**src/rtl/lb_uart_tx_core.sv**
```systemverilog
// Purpose: UART transmitter; start bit, 7/8 data bits LSB first, optional parity, one stop bit. Optional holding buffer via UART_TX_HOLD_BUF_EN.
// Latency: a cs sampled with ready high drives the start bit on tx from the next edge; done pulses in the last cycle of the stop bit.
// Backpressure: cs is ignored while ready is low (ready = ~busy, or holding-buffer empty when UART_TX_HOLD_BUF_EN is defined).
module lb_uart_tx_core (
    input  logic        clk,
    input  logic        reset,
    input  logic [19:0] baud_value,
    input  logic        bit8,
    input  logic        parity_en,
    input  logic        odd_n_even,
    input  logic        cs,
    input  logic [7:0]  data_in,
    output logic        tx,
    output logic        busy,
    output logic        ready,
    output logic        done
);
    typedef enum logic [2:0] {IDLE, START, DATA, PARITY, STOP} state_t;

    state_t      r_state;
    logic [19:0] r_baud_cnt;
    logic [2:0]  r_bit_idx;
    logic [7:0]  r_shift;
    logic        r_bit8;
    logic        r_par_en;
    logic        r_par_bit;
    logic        r_tx;

    // Holding buffer; only ever loaded when the buffer build option is enabled.
    logic [7:0]  r_buf_dat;
    logic        r_buf_bit8;
    logic        r_buf_par_en;
    logic        r_buf_odd;
    logic        r_buf_vld;

    logic [19:0] w_baud;
    logic        w_bit_end;
    logic        w_accept;
    logic        w_stop_end;
    logic        w_from_buf;
    logic        w_start;
    logic        w_launch;
    logic [2:0]  w_last_idx;
    logic [7:0]  w_src_dat;
    logic        w_src_bit8;
    logic        w_src_par_en;
    logic        w_src_odd;
    logic [7:0]  w_src_mask;
    logic        w_src_par;

`ifdef UART_TX_HOLD_BUF_EN
    localparam logic LP_HOLD_BUF = 1'b1;
    assign ready = ~r_buf_vld;
`else
    localparam logic LP_HOLD_BUF = 1'b0;
    assign ready = ~busy;
`endif

    // A zero bit period behaves as a one-cycle period.
    assign w_baud     = (baud_value == 20'd0) ? 20'd1 : baud_value;
    assign w_bit_end  = (r_baud_cnt <= 20'd1);
    assign w_accept   = cs & ready;
    assign w_stop_end = (r_state == STOP) && w_bit_end;
    // A buffered frame takes priority at stop end; a fresh cs can only arrive then if the buffer is empty.
    assign w_from_buf = w_stop_end & r_buf_vld;
    assign w_start    = w_accept && ((r_state == IDLE) || w_stop_end);
    assign w_launch   = w_start | w_from_buf;
    assign w_last_idx = r_bit8 ? 3'd7 : 3'd6;

    assign w_src_dat    = w_from_buf ? r_buf_dat    : data_in;
    assign w_src_bit8   = w_from_buf ? r_buf_bit8   : bit8;
    assign w_src_par_en = w_from_buf ? r_buf_par_en : parity_en;
    assign w_src_odd    = w_from_buf ? r_buf_odd    : odd_n_even;
    assign w_src_mask   = w_src_bit8 ? 8'hFF : 8'h7F;
    // odd_n_even=1 makes the total ones over data+parity even.
    assign w_src_par    = (^(w_src_dat & w_src_mask)) ^ ~w_src_odd;

    assign tx   = r_tx;
    assign busy = (r_state != IDLE);
    assign done = w_stop_end;

    // Frame sequencer: bit timing, data shifting, holding buffer and the tx line register.
    always_ff @(posedge clk) begin
        if (reset) begin
            r_state      <= IDLE;
            r_baud_cnt   <= 20'd0;
            r_bit_idx    <= 3'd0;
            r_shift      <= 8'd0;
            r_bit8       <= 1'b0;
            r_par_en     <= 1'b0;
            r_par_bit    <= 1'b0;
            r_tx         <= 1'b1;
            r_buf_dat    <= 8'd0;
            r_buf_bit8   <= 1'b0;
            r_buf_par_en <= 1'b0;
            r_buf_odd    <= 1'b0;
            r_buf_vld    <= 1'b0;
        end else begin
            if (LP_HOLD_BUF && w_accept && !w_start) begin
                r_buf_dat    <= data_in;
                r_buf_bit8   <= bit8;
                r_buf_par_en <= parity_en;
                r_buf_odd    <= odd_n_even;
                r_buf_vld    <= 1'b1;
            end else if (w_from_buf) begin
                r_buf_vld    <= 1'b0;
            end

            if (w_launch) begin
                r_state    <= START;
                r_tx       <= 1'b0;
                r_baud_cnt <= w_baud;
                r_bit_idx  <= 3'd0;
                r_shift    <= w_src_dat;
                r_bit8     <= w_src_bit8;
                r_par_en   <= w_src_par_en;
                r_par_bit  <= w_src_par;
            end else begin
                case (r_state)
                    IDLE: begin
                        r_tx <= 1'b1;
                    end
                    START: begin
                        if (w_bit_end) begin
                            r_state    <= DATA;
                            r_tx       <= r_shift[0];
                            r_baud_cnt <= w_baud;
                            r_bit_idx  <= 3'd0;
                        end else begin
                            r_baud_cnt <= r_baud_cnt - 20'd1;
                        end
                    end
                    DATA: begin
                        if (w_bit_end) begin
                            r_baud_cnt <= w_baud;
                            if (r_bit_idx == w_last_idx) begin
                                if (r_par_en) begin
                                    r_state <= PARITY;
                                    r_tx    <= r_par_bit;
                                end else begin
                                    r_state <= STOP;
                                    r_tx    <= 1'b1;
                                end
                            end else begin
                                r_bit_idx <= r_bit_idx + 3'd1;
                                r_shift   <= r_shift >> 1;
                                r_tx      <= r_shift[1];
                            end
                        end else begin
                            r_baud_cnt <= r_baud_cnt - 20'd1;
                        end
                    end
                    PARITY: begin
                        if (w_bit_end) begin
                            r_state    <= STOP;
                            r_tx       <= 1'b1;
                            r_baud_cnt <= w_baud;
                        end else begin
                            r_baud_cnt <= r_baud_cnt - 20'd1;
                        end
                    end
                    STOP: begin
                        if (w_bit_end) begin
                            r_state    <= IDLE;
                            r_tx       <= 1'b1;
                            r_baud_cnt <= 20'd0;
                        end else begin
                            r_baud_cnt <= r_baud_cnt - 20'd1;
                        end
                    end
                    default: begin
                        r_state <= IDLE;
                        r_tx    <= 1'b1;
                    end
                endcase
            end
        end
    end
endmodule

```
**config.mk**
```make
export PLATFORM = ihp-sg13g2
export DESIGN_NAME = lb_uart_tx_core
export DESIGN_NICKNAME = d
export VERILOG_FILES = /design/src/rtl/lb_uart_tx_core.sv
export SDC_FILE = /design/constraint.sdc
export NUM_CORES = 1
export LEC_CHECK = 0
export ABC_AREA = 1
export CAP_MARGIN = 20
export CORE_MARGIN = 24
export CORE_UTILIZATION = 55
export CTS_CLUSTER_DIAMETER = 120
export CTS_CLUSTER_SIZE = 4
export DETAILED_ROUTE_END_ITERATION = 10
export DONT_BUFFER_PORTS = 1
export HOLD_SLACK_MARGIN = 0.06
export MAX_ROUTING_LAYER = Metal4
export PLACE_DENSITY = 0.83
export SLEW_MARGIN = 20
export SYNTH_ARGS = -nofsm -noshare
export SYNTH_HDL_FRONTEND = slang
export SYNTH_SLANG_ARGS = --single-unit
export TNS_END_PERCENT = 5
```
**constraint.sdc**
```tcl
create_clock -name clk -period 3.3 [get_ports clk]
set_input_delay 0 -clock clk [delete_from_list [all_inputs] [get_ports clk]]
set_output_delay 0 -clock clk [all_outputs]
set_load 0.1 [all_outputs]
```
**ihp-sg13g2_excerpts/config.mk**
```make
# From ihp-sg13g2/config.mk (excerpt)
# The design's config.mk overrides what is set with ?=.
export DONT_USE_CELLS += \
sg13g2_lgcp_1 \
sg13g2_sighold \
sg13g2_slgcp_1 \
sg13g2_dfrbp_2
export IO_PLACER_V ?= Metal2
export IO_PLACER_H ?= Metal3
export CORE_MARGIN ?= 17.5
export PLACE_DENSITY ?= 0.65
export MIN_ROUTING_LAYER    ?= Metal2
export MAX_ROUTING_LAYER    ?= Metal5
```
**ihp-sg13g2_excerpts/tech.lef**
```lef
# From ihp-sg13g2/lef/sg13g2_tech.lef (excerpt)
LAYER Metal2
  TYPE ROUTING ;
  DIRECTION VERTICAL ;
  PITCH 0.48 ;
  WIDTH 0.20 ;
END Metal2
LAYER Metal3
  TYPE ROUTING ;
  DIRECTION HORIZONTAL ;
  PITCH 0.42 ;
  WIDTH 0.20 ;
END Metal3
LAYER Metal4
  TYPE ROUTING ;
  DIRECTION VERTICAL ;
  PITCH 0.48 ;
  WIDTH 0.20 ;
END Metal4
LAYER Metal5
  TYPE ROUTING ;
  DIRECTION HORIZONTAL ;
  PITCH 0.42 ;
  WIDTH 0.20 ;
END Metal5
# From ihp-sg13g2/lef/sg13g2_stdcell.lef (excerpt)
SITE CoreSite
  CLASS CORE ;
  SIZE 0.48 BY 3.78 ;
END CoreSite
```
**ihp-sg13g2_excerpts/setRC.tcl**
```tcl
# From ihp-sg13g2/setRC.tcl (excerpt)
# Resistance in kohm and capacitance in pF, per um of wire. Final timing uses extracted values instead.
set_layer_rc -layer Metal2 -resistance 2.53519E-03 -capacitance 1.69121E-04
set_layer_rc -layer Metal3 -resistance 1.54329E-03 -capacitance 1.82832E-04
set_layer_rc -layer Metal4 -resistance 6.31424E-04 -capacitance 1.66454E-04
set_layer_rc -layer Metal5 -resistance 6.84051E-04 -capacitance 8.57431E-05
set_wire_rc -signal -resistance 2.07259E-03 -capacitance 1.73072E-04
set_wire_rc -clock -resistance 2.48603E-03 -capacitance 1.44812E-04
```
**ihp-sg13g2_excerpts/cells.lib**
```liberty
/* Parts of the Liberty data used for synthesis and timing (excerpt, values as in the source).
   Cells: for some kinds of gate, the type with the most instances after synthesis of the first run.
   It also covers part of the worst setup path after synthesis of the first run. Some of that path's
   arcs have their delay table, with only the index points near the path's slews and loads.
   Everything else is left out. */
/* ihp-sg13g2/lib/sg13g2_stdcell_typ_1p20V_25C.lib */
library (sg13g2_stdcell_typ_1p20V_25C) {
  delay_model : table_lookup;
  capacitive_load_unit (1,pf);
  leakage_power_unit : "1pW";
  time_unit : "1ns";
  voltage_unit : "1V";
  input_threshold_pct_fall : 50;
  input_threshold_pct_rise : 50;
  nom_temperature : 25;
  nom_voltage : 1.2;
  output_threshold_pct_fall : 50;
  output_threshold_pct_rise : 50;
  slew_lower_threshold_pct_fall : 20;
  slew_lower_threshold_pct_rise : 20;
  slew_upper_threshold_pct_fall : 80;
  slew_upper_threshold_pct_rise : 80;
  operating_conditions (sg13g2_stdcell_typ_1p20V_25C) {
    process : 1;
    temperature : 25;
    voltage : 1.2;
  }
  lu_table_template (TIMING_DELAY_7x7ds1) {
    variable_1 : input_net_transition;
    variable_2 : total_output_net_capacitance;
  }
  cell (sg13g2_a21oi_1) {
    area : 9.072;
    cell_leakage_power : 114.477;
    pin (Y) {
      direction : "output";
      function : "!((A1*A2)+B1)";
      timing () {
        related_pin : "A2";
        timing_sense : negative_unate;
        timing_type : combinational;
        cell_rise (TIMING_DELAY_7x7ds1) {
          index_1 ("0.0186, 0.0966, 0.174");
          index_2 ("0.001, 0.0234");
          values ( \
            "0.0549455, 0.186451", \
            "0.0831245, 0.219637", \
            "0.100136, 0.247476" \
          );
        }
      }
    }
    pin (A1) {
      direction : "input";
      capacitance : 0.00301392;
    }
    pin (A2) {
      direction : "input";
      capacitance : 0.00304949;
    }
    pin (B1) {
      direction : "input";
      capacitance : 0.00287829;
    }
  }
  cell (sg13g2_buf_2) {
    area : 9.072;
    pin (X) {
      direction : "output";
      function : "A";
      timing () {
        related_pin : "A";
        timing_sense : positive_unate;
        timing_type : combinational;
        cell_fall (TIMING_DELAY_7x7ds1) {
          index_1 ("0.0186, 0.0966, 0.174");
          index_2 ("0.001, 0.0468");
          values ( \
            "0.0610477, 0.122568", \
            "0.0973287, 0.160149", \
            "0.121182, 0.185907" \
          );
        }
      }
    }
    pin (A) {
      direction : "input";
      capacitance : 0.00261926;
    }
  }
  cell (sg13g2_dfrbpq_1) {
    area : 48.9888;
    cell_leakage_power : 510.516;
    pin (Q) {
      direction : "output";
      function : "IQ";
      timing () {
        related_pin : "CLK";
        timing_sense : non_unate;
        timing_type : rising_edge;
        cell_fall (TIMING_DELAY_7x7ds1) {
          index_1 ("0.0186, 0.0966");
          index_2 ("0.001, 0.0234");
          values ( \
            "0.154285, 0.209118", \
            "0.191894, 0.246853" \
          );
        }
      }
    }
    pin (CLK) {
      direction : "input";
      capacitance : 0.00276968;
    }
    pin (D) {
      direction : "input";
      capacitance : 0.00141962;
    }
    pin (RESET_B) {
      direction : "input";
      capacitance : 0.00508666;
    }
    ff (IQ,IQN) {
      clear : "RESET_B'";
      clocked_on : "CLK";
      next_state : "D";
    }
  }
  cell (sg13g2_inv_4) {
    area : 10.8864;
    pin (Y) {
      direction : "output";
      function : "!(A)";
      timing () {
        related_pin : "A";
        timing_sense : negative_unate;
        timing_type : combinational;
        cell_rise (TIMING_DELAY_7x7ds1) {
          index_1 ("0.3294, 0.6408, 1.263");
          index_2 ("0.0936, 0.156");
          values ( \
            "0.212193, 0.275806", \
            "0.287164, 0.373185", \
            "0.384039, 0.507319" \
          );
        }
      }
    }
    pin (A) {
      direction : "input";
      capacitance : 0.0112211;
    }
  }
  cell (sg13g2_nand2_1) {
    area : 7.2576;
    cell_leakage_power : 81.2456;
    pin (Y) {
      direction : "output";
      function : "!(A*B)";
    }
    pin (A) {
      direction : "input";
      capacitance : 0.00288593;
    }
    pin (B) {
      direction : "input";
      capacitance : 0.00297812;
    }
  }
  cell (sg13g2_nand2_2) {
    area : 10.8864;
    pin (Y) {
      direction : "output";
      function : "!(A*B)";
      timing () {
        related_pin : "A";
        timing_sense : negative_unate;
        timing_type : combinational;
        cell_fall (TIMING_DELAY_7x7ds1) {
          index_1 ("0.0186, 0.0966");
          index_2 ("0.078, 0.1296");
          values ( \
            "0.194985, 0.3049", \
            "0.237191, 0.347275" \
          );
        }
      }
    }
    pin (A) {
      direction : "input";
      capacitance : 0.00559162;
    }
    pin (B) {
      direction : "input";
      capacitance : 0.00571313;
    }
  }
  cell (sg13g2_nor2_1) {
    area : 7.2576;
    cell_leakage_power : 82.9235;
    pin (Y) {
      direction : "output";
      function : "!(A+B)";
    }
    pin (A) {
      direction : "input";
      capacitance : 0.00304068;
    }
    pin (B) {
      direction : "input";
      capacitance : 0.00291906;
    }
  }
  cell (sg13g2_nor2_2) {
    area : 10.8864;
    pin (Y) {
      direction : "output";
      function : "!(A+B)";
      timing () {
        related_pin : "B";
        timing_sense : negative_unate;
        timing_type : combinational;
        cell_rise (TIMING_DELAY_7x7ds1) {
          index_1 ("0.0186, 0.0966");
          index_2 ("0.001, 0.0234, 0.039");
          values ( \
            "0.0310609, 0.0993172, 0.144975", \
            "0.0515849, 0.133242, 0.179925" \
          );
        }
      }
    }
    pin (A) {
      direction : "input";
      capacitance : 0.00580332;
    }
    pin (B) {
      direction : "input";
      capacitance : 0.00560432;
    }
  }
}
```
* After elaboration in Yosys (flattened, before gate mapping) *
Cells that the tools add are included.

word-level totals
  input port bits = 34
  flip-flop bits (word level) = 38
  output and inout port bits = 4

cells by class
  reduce and logical (&&, ||, !) cells = 19
  muxes and demuxes = 29
  bitwise logic cells = 6
  add/subtract/negate cells = 2
  equality and inequality tests = 19
  magnitude comparators = 1

operators with widths
  kind                                                                     count
  20-bit 2-to-1 mux                                                        4
  8-bit 2-to-1 mux                                                         5
  20-bit one-hot mux with 2 select lines                                   1
  3-bit 2-to-1 mux                                                         8
  20-bit by 1-bit <= comparator with 1-bit output (second input constant)  1
  20-bit logical NOT                                                       1
  20-bit by 1-bit subtractor with 20-bit output (second input constant)    1
  2-bit inequality test (second input constant)                            8
  3-bit inequality test (second input constant)                            5
  3-bit one-hot mux with 5 select lines                                    1
  6-bit AND reduction                                                      2
  8-bit bitwise AND                                                        1
  1-bit 2-to-1 mux                                                         8
  8-bit parity                                                             1
  3-bit by 2-bit equality test with 1-bit output (second input constant)   2
  3-bit one-hot mux with 2 select lines                                    1
  3-bit AND reduction                                                      2
  2-bit nonzero test                                                       3
  3-bit nonzero test                                                       2
  4-bit AND reduction                                                      1
  2-bit OR reduction                                                       2
  3-bit by 1-bit adder with 3-bit output (second input constant)           1
  3-bit by 1-bit equality test with 1-bit output (second input constant)   1
  3-bit equality test                                                      1
  10 further kinds                                                         13

* Depth between registers and ports, before layout *
Gate-level depths: netlist of the first run.

  depth in word-level cells = 6
  depth in mapped cells = 11
  gate-level depth less buffers = 10

* Least setup slack after synthesis of the first run *
Ideal clock, no wire load.

  path type = register to register
  start point = reg r_state[1]
  end point = reg r_shift[1]
  setup time = 0.128 ns
  stages on the path, launching flop included = 10
  period minus slack after synthesis = 1.583 ns
  data required time = 3.172 ns
  buffers on the path = 2
  arrival = 1.455 ns
  path slack = 1.717 ns
  path through = dfrbpq_1 -> nor2_2 -> nand2_2 -> inv_4 -> nand2_1 -> buf_2 -> buf_2 -> a21oi_1 -> nor2b_1 -> nor3_2

on the way
  longest elaborated chain between the ends = 6
  elaborated cells between the ends (all ways) = 14
  classes of those cells = eq/ne (3); mux (1); bitwise (2); reduce/logical (8)

RTL lines
  element                                                                              line  text
  from (decl)                                                                          20    state_t r_state;
  from (signal assigned)                                                               85    r_state <= IDLE;
  from (signal assigned)                                                               110   r_state <= START;
  from (signal assigned)                                                               125   r_state <= DATA;
  3-bit nonzero test *                                                                 79    assign busy = (r_state != IDLE);
  net busy                                                                             14    output logic busy,
  1-bit NOT *                                                                          56    assign ready = ~busy;
  net ready                                                                            15    output logic ready,
  1-bit bitwise AND *                                                                  62    assign w_accept = cs & ready;
  1-bit logical AND *                                                                  66    assign w_start = w_accept && ((r_state == IDLE) || w_stop_end);
  2-bit inequality test (no source line) / 2-bit nonzero test (equally long branches)  n/a
  3-bit AND reduction (no source line)                                                 n/a
  to (signal assigned)                                                                 114   r_shift <= w_src_dat;
  to (signal assigned)                                                                 146   r_shift <= r_shift >> 1;
  to (decl)                                                                            23    logic [7:0] r_shift;

The timed path passes the listed nets; every way through them passes the cells marked *.
A chain may end at the register's enable or synchronous reset.

* Worst setup path in the final report of the first run *
  start point = reg r_state[1]
  end point = reg r_baud_cnt[0]

on the way
  longest elaborated chain between the ends = 5
  elaborated cells between the ends (all ways) = 15
  classes of those cells = eq/ne (4); mux (2); bitwise (2); reduce/logical (7)

RTL lines
  element                                                                          line  text
  3-bit nonzero test *                                                             79
  net busy                                                                         14
  1-bit NOT *                                                                      56
  net ready                                                                        15
  1-bit bitwise AND *                                                              62
  1-bit logical AND *                                                              66
  3-bit nonzero test (no source line) / 20-bit 2-to-1 mux (equally long branches)  n/a
  to (signal assigned)                                                             112   r_baud_cnt <= w_baud;
  to (signal assigned)                                                             127   r_baud_cnt <= w_baud;
  to (signal assigned)                                                             130   r_baud_cnt <= r_baud_cnt - 20'd1;
  to (decl)                                                                        21    logic [19:0] r_baud_cnt;

Marks and branches as above.

* Cells and area after synthesis of the first run, for the excerpt's cell types *
cells by type
  cell type                      count  total area (µm²)
  nand2_1                        61     442.7
  a21oi_1                        47     426.4
  nor2_1                         45     326.6
  dfrbpq_1                       38     1861.6
  nor2_2                         9      98.0
  nand2_2                        7      76.2
  buf_2                          3      27.2
  inv_4                          2      21.8
  types not in the excerpt (20)  151    1418.8
  all cells                      363    4699.2

* Slew, load and delay along the worst setup path after synthesis of the first run *
Ideal clock, no wire load.

launch
  path type = register to register
  clock arrival at the launching flip-flop = 0.0000 ns

arcs
  cell type  pins    edge in and out  input slew (ns)  fanout  output load (pF)  arc delay (ns)  arrival at the output (ns)
  dfrbpq_1   CLK->Q  rise->fall       0.0000           5       0.0166            0.1835          0.1835
  nor2_2     B->Y    fall->rise       0.0593           3       0.0144            0.0869          0.2704
  nand2_2    A->Y    rise->fall       0.0823           4       0.1168            0.3123          0.5827
  inv_4      A->Y    fall->rise       0.3459           3       0.1059            0.2289          0.8116
  nand2_1    A->Y    rise->fall       0.1812           3       0.0136            0.1439          0.9555
  buf_2      A->X    fall->fall       0.1136           10      0.0284            0.1404          1.0959
  buf_2      A->X    fall->fall       0.0574           10      0.0303            0.1189          1.2148
  a21oi_1    A2->Y   fall->rise       0.0589           1       0.0023            0.0772          1.2921
  nor2b_1    B_N->Y  rise->rise       0.0497           1       0.0058            0.1131          1.4052
  nor3_2     B->Y    rise->fall       0.0850           1       0.0014            0.0496          1.4548

end of the path
  arrival = 1.4548 ns
  data required time = 3.1716 ns
  path slack = 1.7168 ns

==> results of run 1 <==
==> worst min-delay path: cells and delay by family <==
family                    cells  cell delay, ns
AOI/OAI and AO/OA             1            0.05
xor gates and xnor gates      3            0.23
==> final cells by class <==
type | count | area [µm²]
Clock buffer | 9 | 131
Clock inverter | 2 | 10.9
Fill cell | 382 | 2320
Inverter | 33 | 194
Multi-Input combinational cell | 280 | 2530
Sequential cell | 38 | 1860
Tie cell | 38 | 276
Timing Repair Buffer | 52 | 686
==> stage by stage <==
| step | total power [W] | setup slack [ns] |
|---|---|---|
| 3_5_place_dp | 0.00175 | 1.28 |
| 6_report | 0.00200 | 1.08 |
| 4_1_cts | 0.00199 | 1.12 |
| 5_1_grt | 0.00214 | 0.910 |
| 2_1_floorplan | 0.00159 | 1.72 |
| 3_3_place_gp | 0.00172 | 1.38 |
==> worst max path at each step <==
stage | from | to | slack (ns) | cells past startpoint
finish | r_state[1] | r_baud_cnt[0] | 1.08 | 11
global route | r_state[1] | r_baud_cnt[0] | 0.91 | 11
CTS | r_state[1] | r_baud_cnt[0] | 1.12 | 11
detailed placement | r_state[1] | r_baud_cnt[19] | 1.28 | 11
global placement | r_state[1] | r_baud_cnt[19] | 1.38 | 11
floorplan | r_state[1] | r_shift[1] | 1.72 | 9
==> what timing repair did <==
action	in CTS	in global routing
hold buffers	32	2
setup buffers	0	0
endpoints found under the hold margin	38	2
==> flip-flops by register name, summed over array words and instances (netlist names) <==
signal / count
r_baud_cnt: 20
r_shift: 8
r_bit_idx: 3
r_state: 3
r_bit8: 1
r_par_bit: 1
r_par_en: 1
tx: 1
==> where the power goes <==
| group | internal [W] | switching [W] | total (W) |
|---|---|---|---|
| logic | 0.000313 | 0.000550 | 0.000863 |
| registers | 0.000830 | 0.0000997 | 0.000930 |
| clock network | 0.000102 | 0.000106 | 0.000208 |
| total | 0.00124 | 0.000756 | 0.00200 |
==> kinds of logic after synthesis <==
family	after synthesis
compound gates	77
xor+xnor	15
buf+inv	44
flops	38
other cells	1
simple gates	188
==> synth_stat cells, types with 4 or more instances <==
cell type	instances
nor3_2	6
a21oi_1	47
nand2_1	61
nor2_1	45
nand4_1	7
buf_1	7
nand3_1	17
dfrbpq_1	38
xor2_1	4
xnor2_1	11
nor2b_1	22
inv_1	29
nor2_2	9
nand2_2	7
nor3_1	7
o21ai_1	26
==> metal layers <==
| metal | GRT usage (%) | wire, µm | up-vias |
|---|---|---|---|
| Metal5 | - | 0 | - |
| Metal4 | 0.446 | 398 | 0 |
| Metal3 | 10.7 | 4050 | 82 |
| Metal2 | 17.3 | 5080 | 1152 |
| Metal1 | - | - | 1353 |
==> results.py, run 1 <==
metrics = {
    "outcome": {
        "status": "finished, final reports clean",
    },
    "cts": {
        "cts_sinks": 38,
        "cts_buffers": 9,
        "clk_pin_slew_worst_paths_ns": 0.04,
        "clockRootBuffer": "buf_4",
        "cts_tree": "done",
        "insertion_delay_ns": 0.23,
        "cts_buffer_depth": 2,
        "cts.repair.resized": 0,
        "htreeDepth": 3,
    },
    "hold_path": {
        "holdPathEnd": "r_par_bit",
        "min_path_type": "primary input to flop",
        "hp-start": "odd_n_even",
        "worstHoldPathCells": 4,
    },
    "sta": {
        "finalHoldViolations": 0,
        "rsz0062_at_grt": "no",
        "slew-limit-headroom_pct": 65.7,
        "drv_fanout": 0,
        "min_period_over_period_pct": 67.3,
        "period_minus_slack_ns": 2.22,
        "finalSetupViolCount": 0,
        "fin_skew_ns": 0.00526,
        "max_freq_mhz": 450,
        "report.final.slew_viol_count": 0,
        "tns_ns": 0,
        "worstMarginPinSlew_ns": 0.859,
        "fin_hold_ws_ns": 0.0793,
    },
    "global_route": {
        "grt_use_total_pct": 9.60,
        "grt_start_max_net_pins": 14,
        "antenna_found_initial": 0,
        "grt_first_pass_wirelength_mm": 15.4,
        "grt_remaining_overflow": 0,
        "grt_pass1_vias": 2589,
    },
    "setup_path": {
        "critPathLaunchType": "flop",
        "r2r_end": "r_baud_cnt[0]",
        "path_class": "flop to flop",
        "r2r_slack_ns": 1.08,
        "crit_family": "simple AND/OR/NAND/NOR gates",
        "crit_chain": "nor2_2 > nand2_2 > inv_4 > nand2_1 > nand2_2 > buf_1 > nand2_2 > a21oi_1 > dlygate4sd3_1 > nor2_1 > nor2_1",
        "max_stage_delay_ns": 0.39,
        "setup.worst_path.end_class": "flop",
        "rr_startpoint": "r_state[1]",
        "crit_buf_inv": 3,
        "crit_arrival_ns": 2.34,
        "critPathMaxFanout": 8,
        "cp.required_ns": 3.41,
        "r2r_cells": 11,
        "cpMostUsedCell": "nand2_2",
        "slowest_stage": "dlygate4sd3_1",
    },
    "placed_design": {
        "hpwl_mm": 7.02,
        "dp.cells": 405,
        "place.gp.congestion": 0.592,
        "io_buffers": 0,
        "placed_area_um2": 4980,
    },
    "layout": {
        "layout_common_cells": "61 x nand2_1, 47 x a21oi_1, 45 x nor2_1",
        "final_cells": 452,
        "final_common_cell": "nand2_1",
        "area_growth_pct": 21.2,
        "layout.nets": 486,
        "stdcell_area_um2": 5690,
        "postLayoutCoreUtil_pct": 71.1,
        "n_antenna_cell": 0,
        "drive_gt1_share_pct": 7.96,
    },
    "run": {
        "maxCapViolCount": 0,
    },
    "synth": {
        "avgSynthCellArea_um2": 12.9,
        "synth_cell_types": 28,
        "synthSimpleGateAreaFrac_pct": 34.2,
        "synth_xor_area_share_pct": 4.63,
        "synth_compound_area_share_pct": 15.1,
        "syn_inst": 363,
        "yosys_register_bits": 38,
        "ys_seq_area_share_pct": 39.6,
        "synthMuxAreaShare_pct": 0,
        "yosysTopAreaCell": "dfrbpq_1",
        "ys_warn_count": 1,
        "synth_comb_area_leader": "simple AND/OR/NAND/NOR gates",
        "mappedNetlistArea_um2": 4700,
        "synth.top_cells.by_area": "dfrbpq_1 40%, nand2_1 9.4%, a21oi_1 9.1%",
        "ys.flop_type": "dfrbpq_1",
        "synth_top_area_share_pct": 39.6,
    },
    "drt": {
        "routed_wl_mm": 9.52,
        "vias": 2587,
        "dr.pass1.iters": 4,
        "ant_nets": 0,
        "wl_per_cell_um": 21.1,
        "drtIter0Drc": 242,
        "vias_per_cell": 5.72,
        "drc": 0,
    },
    "floorplan": {
        "die-area_um2": 19700,
        "die_h_um": 140,
        "tapCellCount": 0,
        "io_pins": 38,
        "die_w_um": 140,
        "row_count": 23,
        "initial_utilization_pct": 58.7,
        "core_um2": 8010,
    },
    "power_and_ir_drop": {
        "p_leak_nw": 178,
        "powerDensity_nw_per_um2": 351,
        "peakVddDrop_uv": 2880,
    },
}
Note: power is estimated with default switching activity, not from simulation.
==> inputs of run 2 (changes only) <==
- clock period: 3.3 -> 2.1 ns (I/O delays scaled with it)
==> results.py, run 2 (same netlist as run 1, synthesis figures left out) <==
metrics = {
    "sta": {
        "period_minus_slack_ns": 1.74,
        "min_period_over_period_pct": 82.7,
        "setup_ws_ns": 0.362,
        "rsz0062_at_grt": "no",
        "finalSetupViolCount": 0,
        "max_freq_mhz": 575,
        "drv_fanout": 0,
        "tns_ns": 0,
        "report.final.slew_viol_count": 0,
        "finalHoldViolations": 0,
        "worstMarginPinSlew_ns": 0.464,
        "slew-limit-headroom_pct": 81.5,
        "fin_skew_ns": 0.00593,
        "fin_hold_ws_ns": 0.0673,
    },
    "floorplan": {
        "initial_utilization_pct": 58.7,
        "tapCellCount": 0,
        "row_count": 23,
        "die_h_um": 140,
        "io_pins": 38,
        "die-area_um2": 19700,
        "die_w_um": 140,
        "core_um2": 8010,
    },
    "drt": {
        "ant_nets": 0,
        "route.metal4.wl_um": 434,
        "drtIter0Drc": 217,
        "wl_metal3_mm": 3.75,
        "drc": 0,
        "vias": 2538,
        "vias_per_cell": 5.63,
        "dr.pass1.iters": 4,
        "routed_wl_mm": 9.13,
        "wl_metal2_mm": 4.94,
        "wl_per_cell_um": 20.2,
    },
    "power_and_ir_drop": {
        "p_sw_w": 0.00119,
        "p_int_w": 0.00195,
        "peakVddDrop_uv": 6730,
        "sw_frac_of_total_pct": 37.9,
        "comb_power_share_pct": 43.1,
        "seqPwrFrac_pct": 46.4,
        "p_leak_nw": 179,
        "powerDensity_nw_per_um2": 557,
        "power.total_w": 0.00315,
        "p_clk_share_pct": 10.5,
    },
    "global_route": {
        "grt_remaining_overflow": 0,
        "antenna_found_initial": 0,
        "grt_pass1_vias": 2574,
        "grt_use_total_pct": 9.34,
        "grt_first_pass_wirelength_mm": 15.2,
        "grt_start_max_net_pins": 14,
    },
    "cts": {
        "cts_sinks": 38,
        "cts_tree": "done",
        "cts_buffers": 9,
        "clk_pin_slew_worst_paths_ns": 0.04,
        "cts_setup_buffers": 0,
        "insertion_delay_ns": 0.23,
        "cts_buffer_depth": 2,
        "htreeDepth": 3,
        "clockRootBuffer": "buf_4",
    },
    "layout": {
        "largest_register_ff_count": 20,
        "area_growth_pct": 20.2,
        "postLayoutCoreUtil_pct": 70.5,
        "n_antenna_cell": 0,
        "layout_common_cells": "61 x nand2_1, 47 x a21oi_1, 45 x nor2_1",
        "final_common_cell": "nand2_1",
        "reg.largest.list": "r_baud_cnt x20, r_shift x8",
        "regMostFlops": "r_baud_cnt",
        "drive_gt1_share_pct": 7.98,
        "layout.nets": 485,
    },
    "hold_path": {
        "min_path_type": "primary input to flop",
    },
    "placed_design": {
        "hpwl_mm": 6.91,
        "io_buffers": 0,
        "place.gp.congestion": 0.601,
        "place_ws_ns": 0.523,
    },
    "setup_path": {
        "critPathMaxFanout": 8,
        "crit_arrival_ns": 1.86,
        "critPathLaunchType": "flop",
        "path_class": "flop to flop",
        "cp.required_ns": 2.22,
        "setup.worst_path.end_class": "flop",
    },
    "outcome": {
        "status": "finished, final reports clean",
    },
    "run": {
        "maxCapViolCount": 0,
    },
}
## run 2: final cells by class
cell class	count	area, µm²
Clock buffer	9	131
Clock inverter	2	10.9
Timing Repair Buffer	51	642
Sequential cell	38	1860
Tie cell	38	276
Inverter	33	194
Fill cell	386	2360
Multi-Input combinational cell	280	2530
## run 2: what timing repair did
item | in CTS | in global routing
endpoints found under the setup margin | 0 | 0
hold buffers | 29 | 1
hold endpoints to repair | 38 | 1
resized for setup | 0 | 0
## run 2: critical path, cell delays in order, from the launching register on
cell	delay, ns
dfrbpq_1	0.22
nor2_2	0.11
nand2_2	0.08
inv_4	0.12
nand2_1	0.25
buf_1	0.19
nor2b_1	0.08
a21oi_1	0.05
nor2_2	0.06
a21oi_1	0.04
nor2_1	0.06
dlygate4sd3_1	0.37
## run 2: power by group through the flow
stage	Sequential (W)	Combinational, W	Clock, W
6_report	0.00146	0.00136	0.000331
3_3_place_gp	0.00146	0.00125	0
3_5_place_dp	0.00147	0.00128	0
4_1_cts	0.00146	0.00133	0.000340
2_1_floorplan	0.00144	0.00106	0
5_1_grt	0.00148	0.00152	0.000378
## run 2: metrics by stage
| stage | cells | instance area, µm² |
|---|---|---|
| 3_3_place_gp | 408 | 5000 |
| 5_1_grt | 451 | 5650 |
| 4_1_cts | 448 | 5620 |
| 3_5_place_dp | 408 | 5000 |
| 6_report | 451 | 5650 |
| 2_1_floorplan | 400 | 4970 |
## run 2: worst paths after layout
kind	depth (start not counted)	start	slack [ns]	endpoint
worst max-delay path	11	r_state[1]	0.36	r_shift[0]
worst min-delay path	4	data_in[3]	0.07	r_shift[3]
worst max register to register	11	r_state[1]	0.36	r_shift[0]
worst min register to register	2	r_baud_cnt[19]	0.30	r_baud_cnt[19]
## run 2: layer usage
| layer | global-route usage (%) | up-vias | part of all wire, % |
|---|---|---|---|
| Metal4 | 0.258 | 0 | 4.8 |
| Metal1 | - | 1355 | - |
| Metal2 | 17.7 | 1107 | 54 |
| Metal5 | - | - | 0 |
| Metal3 | 9.93 | 76 | 41 |
==> inputs of run 3 (changes only) <==
- ABC_AREA: 1 -> 0
- clock period: 2.1 -> 1.7 ns (I/O delays scaled with it)
==> results.py, run 3 <==
metrics = {
    "floorplan": {
        "core_um2": 8620,
        "die_h_um": 143,
        "die-area_um2": 20500,
        "tapCellCount": 0,
        "initial_utilization_pct": 57.6,
        "io_pins": 38,
        "row_count": 24,
        "die_w_um": 143,
    },
    "drt": {
        "drc": 0,
        "drtIter0Drc": 433,
        "route.metal4.wl_mm": 1.10,
        "routed_wl_mm": 12.4,
        "wl_per_cell_um": 27.8,
        "top_layer_used": "Metal4",
        "vias": 3063,
        "dr.pass1.iters": 5,
        "vias_per_cell": 6.87,
        "wl_metal3_mm": 5.03,
        "wl_metal2_mm": 6.26,
        "ant_nets": 0,
    },
    "layout": {
        "layout.nets": 480,
        "largest_register_ff_count": 20,
        "layout_common_cells": "38 x dfrbpq_1, 38 x tiehi, 36 x buf_1",
        "n_antenna_cell": 0,
        "reg.largest.list": "r_baud_cnt x20, r_shift x8",
        "area_growth_pct": 20.9,
        "stdcell_area_um2": 6010,
        "drive_gt1_share_pct": 4.71,
        "regMostFlops": "r_baud_cnt",
    },
    "setup_path": {
        "critPathMaxFanout": 8,
        "max_stage_delay_ns": 0.39,
        "crit_chain": "nor3_2 > and2_1 > buf_2 > buf_1 > nand2_1 > a21oi_1 > dlygate4sd3_1",
        "critPathLaunchType": "flop",
        "r2r_cells": 7,
        "slowest_stage": "dlygate4sd3_1",
        "r2r_slack_ns": 0.09,
        "cp.required_ns": 1.80,
        "setup.worst_path.end_class": "flop",
        "r2r_end": "r_par_en",
        "crit_arrival_ns": 1.72,
        "rr_startpoint": "r_state[0]",
        "path_class": "flop to flop",
    },
    "power_and_ir_drop": {
        "p_leak_nw": 196,
        "sw_frac_of_total_pct": 41.9,
        "peakVddDrop_uv": 5250,
        "powerDensity_nw_per_um2": 767,
        "power.total_w": 0.00461,
        "p_int_w": 0.00267,
        "comb_power_share_pct": 51.9,
        "p_sw_w": 0.00193,
        "seqPwrFrac_pct": 39.2,
        "p_clk_share_pct": 8.8,
    },
    "cts": {
        "cts_sinks": 38,
        "clockRootBuffer": "buf_4",
        "insertion_delay_ns": 0.23,
        "cts_buffer_depth": 2,
        "cts_setup_buffers": 0,
        "clk_pin_slew_worst_paths_ns": 0.04,
        "cts_tree": "done",
        "cts_buffers": 9,
        "htreeDepth": 3,
    },
    "synth": {
        "avgSynthCellArea_um2": 14.2,
        "ys.flop_type": "dfrbpq_1",
        "yosysTopAreaCell": "dfrbpq_1",
        "synth_top_area_share_pct": 37.5,
        "synth_most_common_cell": "dfrbpq_1",
        "ys_warn_count": 1,
        "synth_commonest_cells": "38 x dfrbpq_1, 35 x a21oi_1, 31 x nand2_1, 30 x o21ai_1, 27 x nand3_1",
        "mappedNetlistArea_um2": 4970,
        "yosys_register_bits": 38,
        "ys_seq_area_share_pct": 37.5,
        "synth_cell_types": 33,
        "synth.top_cells.by_area": "dfrbpq_1 37%, a21oi_1 6.4%, o21ai_1 5.5%",
        "syn_inst": 350,
    },
    "sta": {
        "slew-limit-headroom_pct": 82.5,
        "period_minus_slack_ns": 1.61,
        "min_period_over_period_pct": 94.9,
        "report.final.slew_viol_count": 0,
        "max_freq_mhz": 620,
        "fin_hold_ws_ns": 0.0725,
        "fin_skew_ns": 0.00726,
        "tns_ns": 0,
        "finalSetupViolCount": 0,
        "worstMarginPinSlew_ns": 0.440,
        "drv_fanout": 0,
        "setup_ws_ns": 0.0873,
        "rsz0062_at_grt": "no",
        "finalHoldViolations": 0,
    },
    "hold_path": {
        "min_path_type": "primary input to flop",
        "worstHoldPathCells": 4,
        "hp-start": "cs",
        "holdPathEnd": "r_baud_cnt[15]",
    },
    "global_route": {
        "antenna_found_initial": 0,
        "grt_use_total_pct": 11.6,
        "grt_first_pass_wirelength_mm": 19.1,
        "grt_start_max_net_pins": 28,
        "grt_pass1_vias": 2916,
        "grt_remaining_overflow": 0,
    },
    "run": {
        "maxCapViolCount": 0,
    },
    "placed_design": {
        "hpwl_mm": 8.66,
        "place.gp.congestion": 0.571,
        "placed_area_um2": 5290,
        "place_ws_ns": 0.148,
        "io_buffers": 0,
    },
    "outcome": {
        "status": "finished, final reports clean",
    },
}
-- run 3: changes by cell type in the layout (fill, tap and decap cells not counted), moves of 8 or more --
cell	change
nand2_1	-31
nor2_1	-29
inv_1	-19
and2_1	+18
buf_1	+15
nor2b_1	-13
nor3_1	+13
a21oi_1	-12
mux2_1	+10
nand3_1	+10
a221oi_1	+9
nor2_2	-9
a22oi_1	+8
nor4_1	+8
-- run 3: power by group through the flow --
stage          Sequential [W]  Clock [W]  Combinational [W]
2_1_floorplan         0.00177          0            0.00175
3_3_place_gp          0.00181          0            0.00217
3_5_place_dp          0.00182          0            0.00221
4_1_cts               0.00181   0.000412            0.00228
5_1_grt               0.00183   0.000446            0.00260
6_report              0.00181   0.000406            0.00239
-- run 3: metrics by stage --
| step | instances | utilization (%) |
|---|---|---|
| final | 446 | 69.7 |
| after global routing | 446 | 69.7 |
| after CTS | 442 | 69.2 |
| after detailed placement | 398 | 61.3 |
| after global placement | 398 | 61.3 |
| after floorplan | 387 | - |
-- run 3: layout make-up --
class | instances | area, µm²
sequential | 38 | 1860
fill | 418 | 2610
clock inverter | 2 | 10.9
inverter | 10 | 54.4
multi-input combinational | 278 | 2850
clock buffer | 9 | 131
timing repair buffer | 71 | 824
tie | 38 | 276
-- run 3: critical path, delay by kind of cell, from the launching register on --
kind / cells / cell delay [ns]
AO/OA/AOI/OAI: 1 / 0.08
AND/OR/NAND/NOR: 3 / 0.43
buffers and inverters: 3 / 0.73
flip-flops: 1 / 0.25
-- run 3: worst max-delay path by stage --
stage	startpoint	endpoint	slack [ns]	depth (start not counted)
5_1_grt	r_state[0]	r_par_en	0.009	7
6_report	r_state[0]	r_par_en	0.09	7
4_1_cts	r_baud_cnt[4]	done	0.02	6
3_5_place_dp	r_baud_cnt[4]	r_baud_cnt[15]	0.15	7
3_3_place_gp	r_baud_cnt[8]	r_baud_cnt[12]	0.19	7
2_1_floorplan	r_state[2]	r_state[0]	-0.39	6
-- run 3: cell families after synthesis --
family | after synthesis | synth area share [%]
buffers and inverters | 33 | 5.33
and+or+nand+nor | 173 | 33.6
xor gates and xnor gates | 9 | 2.63
muxes | 10 | 3.65
other | 1 | 0.146
AOI/OAI and AO/OA | 86 | 17.2
DFF | 38 | 37.5
-- run 3: layer usage --
| metal | track usage (%) | vias up |
|---|---|---|
| Metal1 | - | 1465 |
| Metal2 | 22.3 | 1408 |
| Metal3 | 12.0 | 190 |
| Metal4 | 0.483 | 0 |
| Metal5 | - | - |
-- run 3: timing repair --
action                                  4_1_cts  5_1_grt
resized for setup                             0        4
hold buffers                                 33        0
endpoints found under the hold margin        34        0
endpoints found under the setup margin        0        4
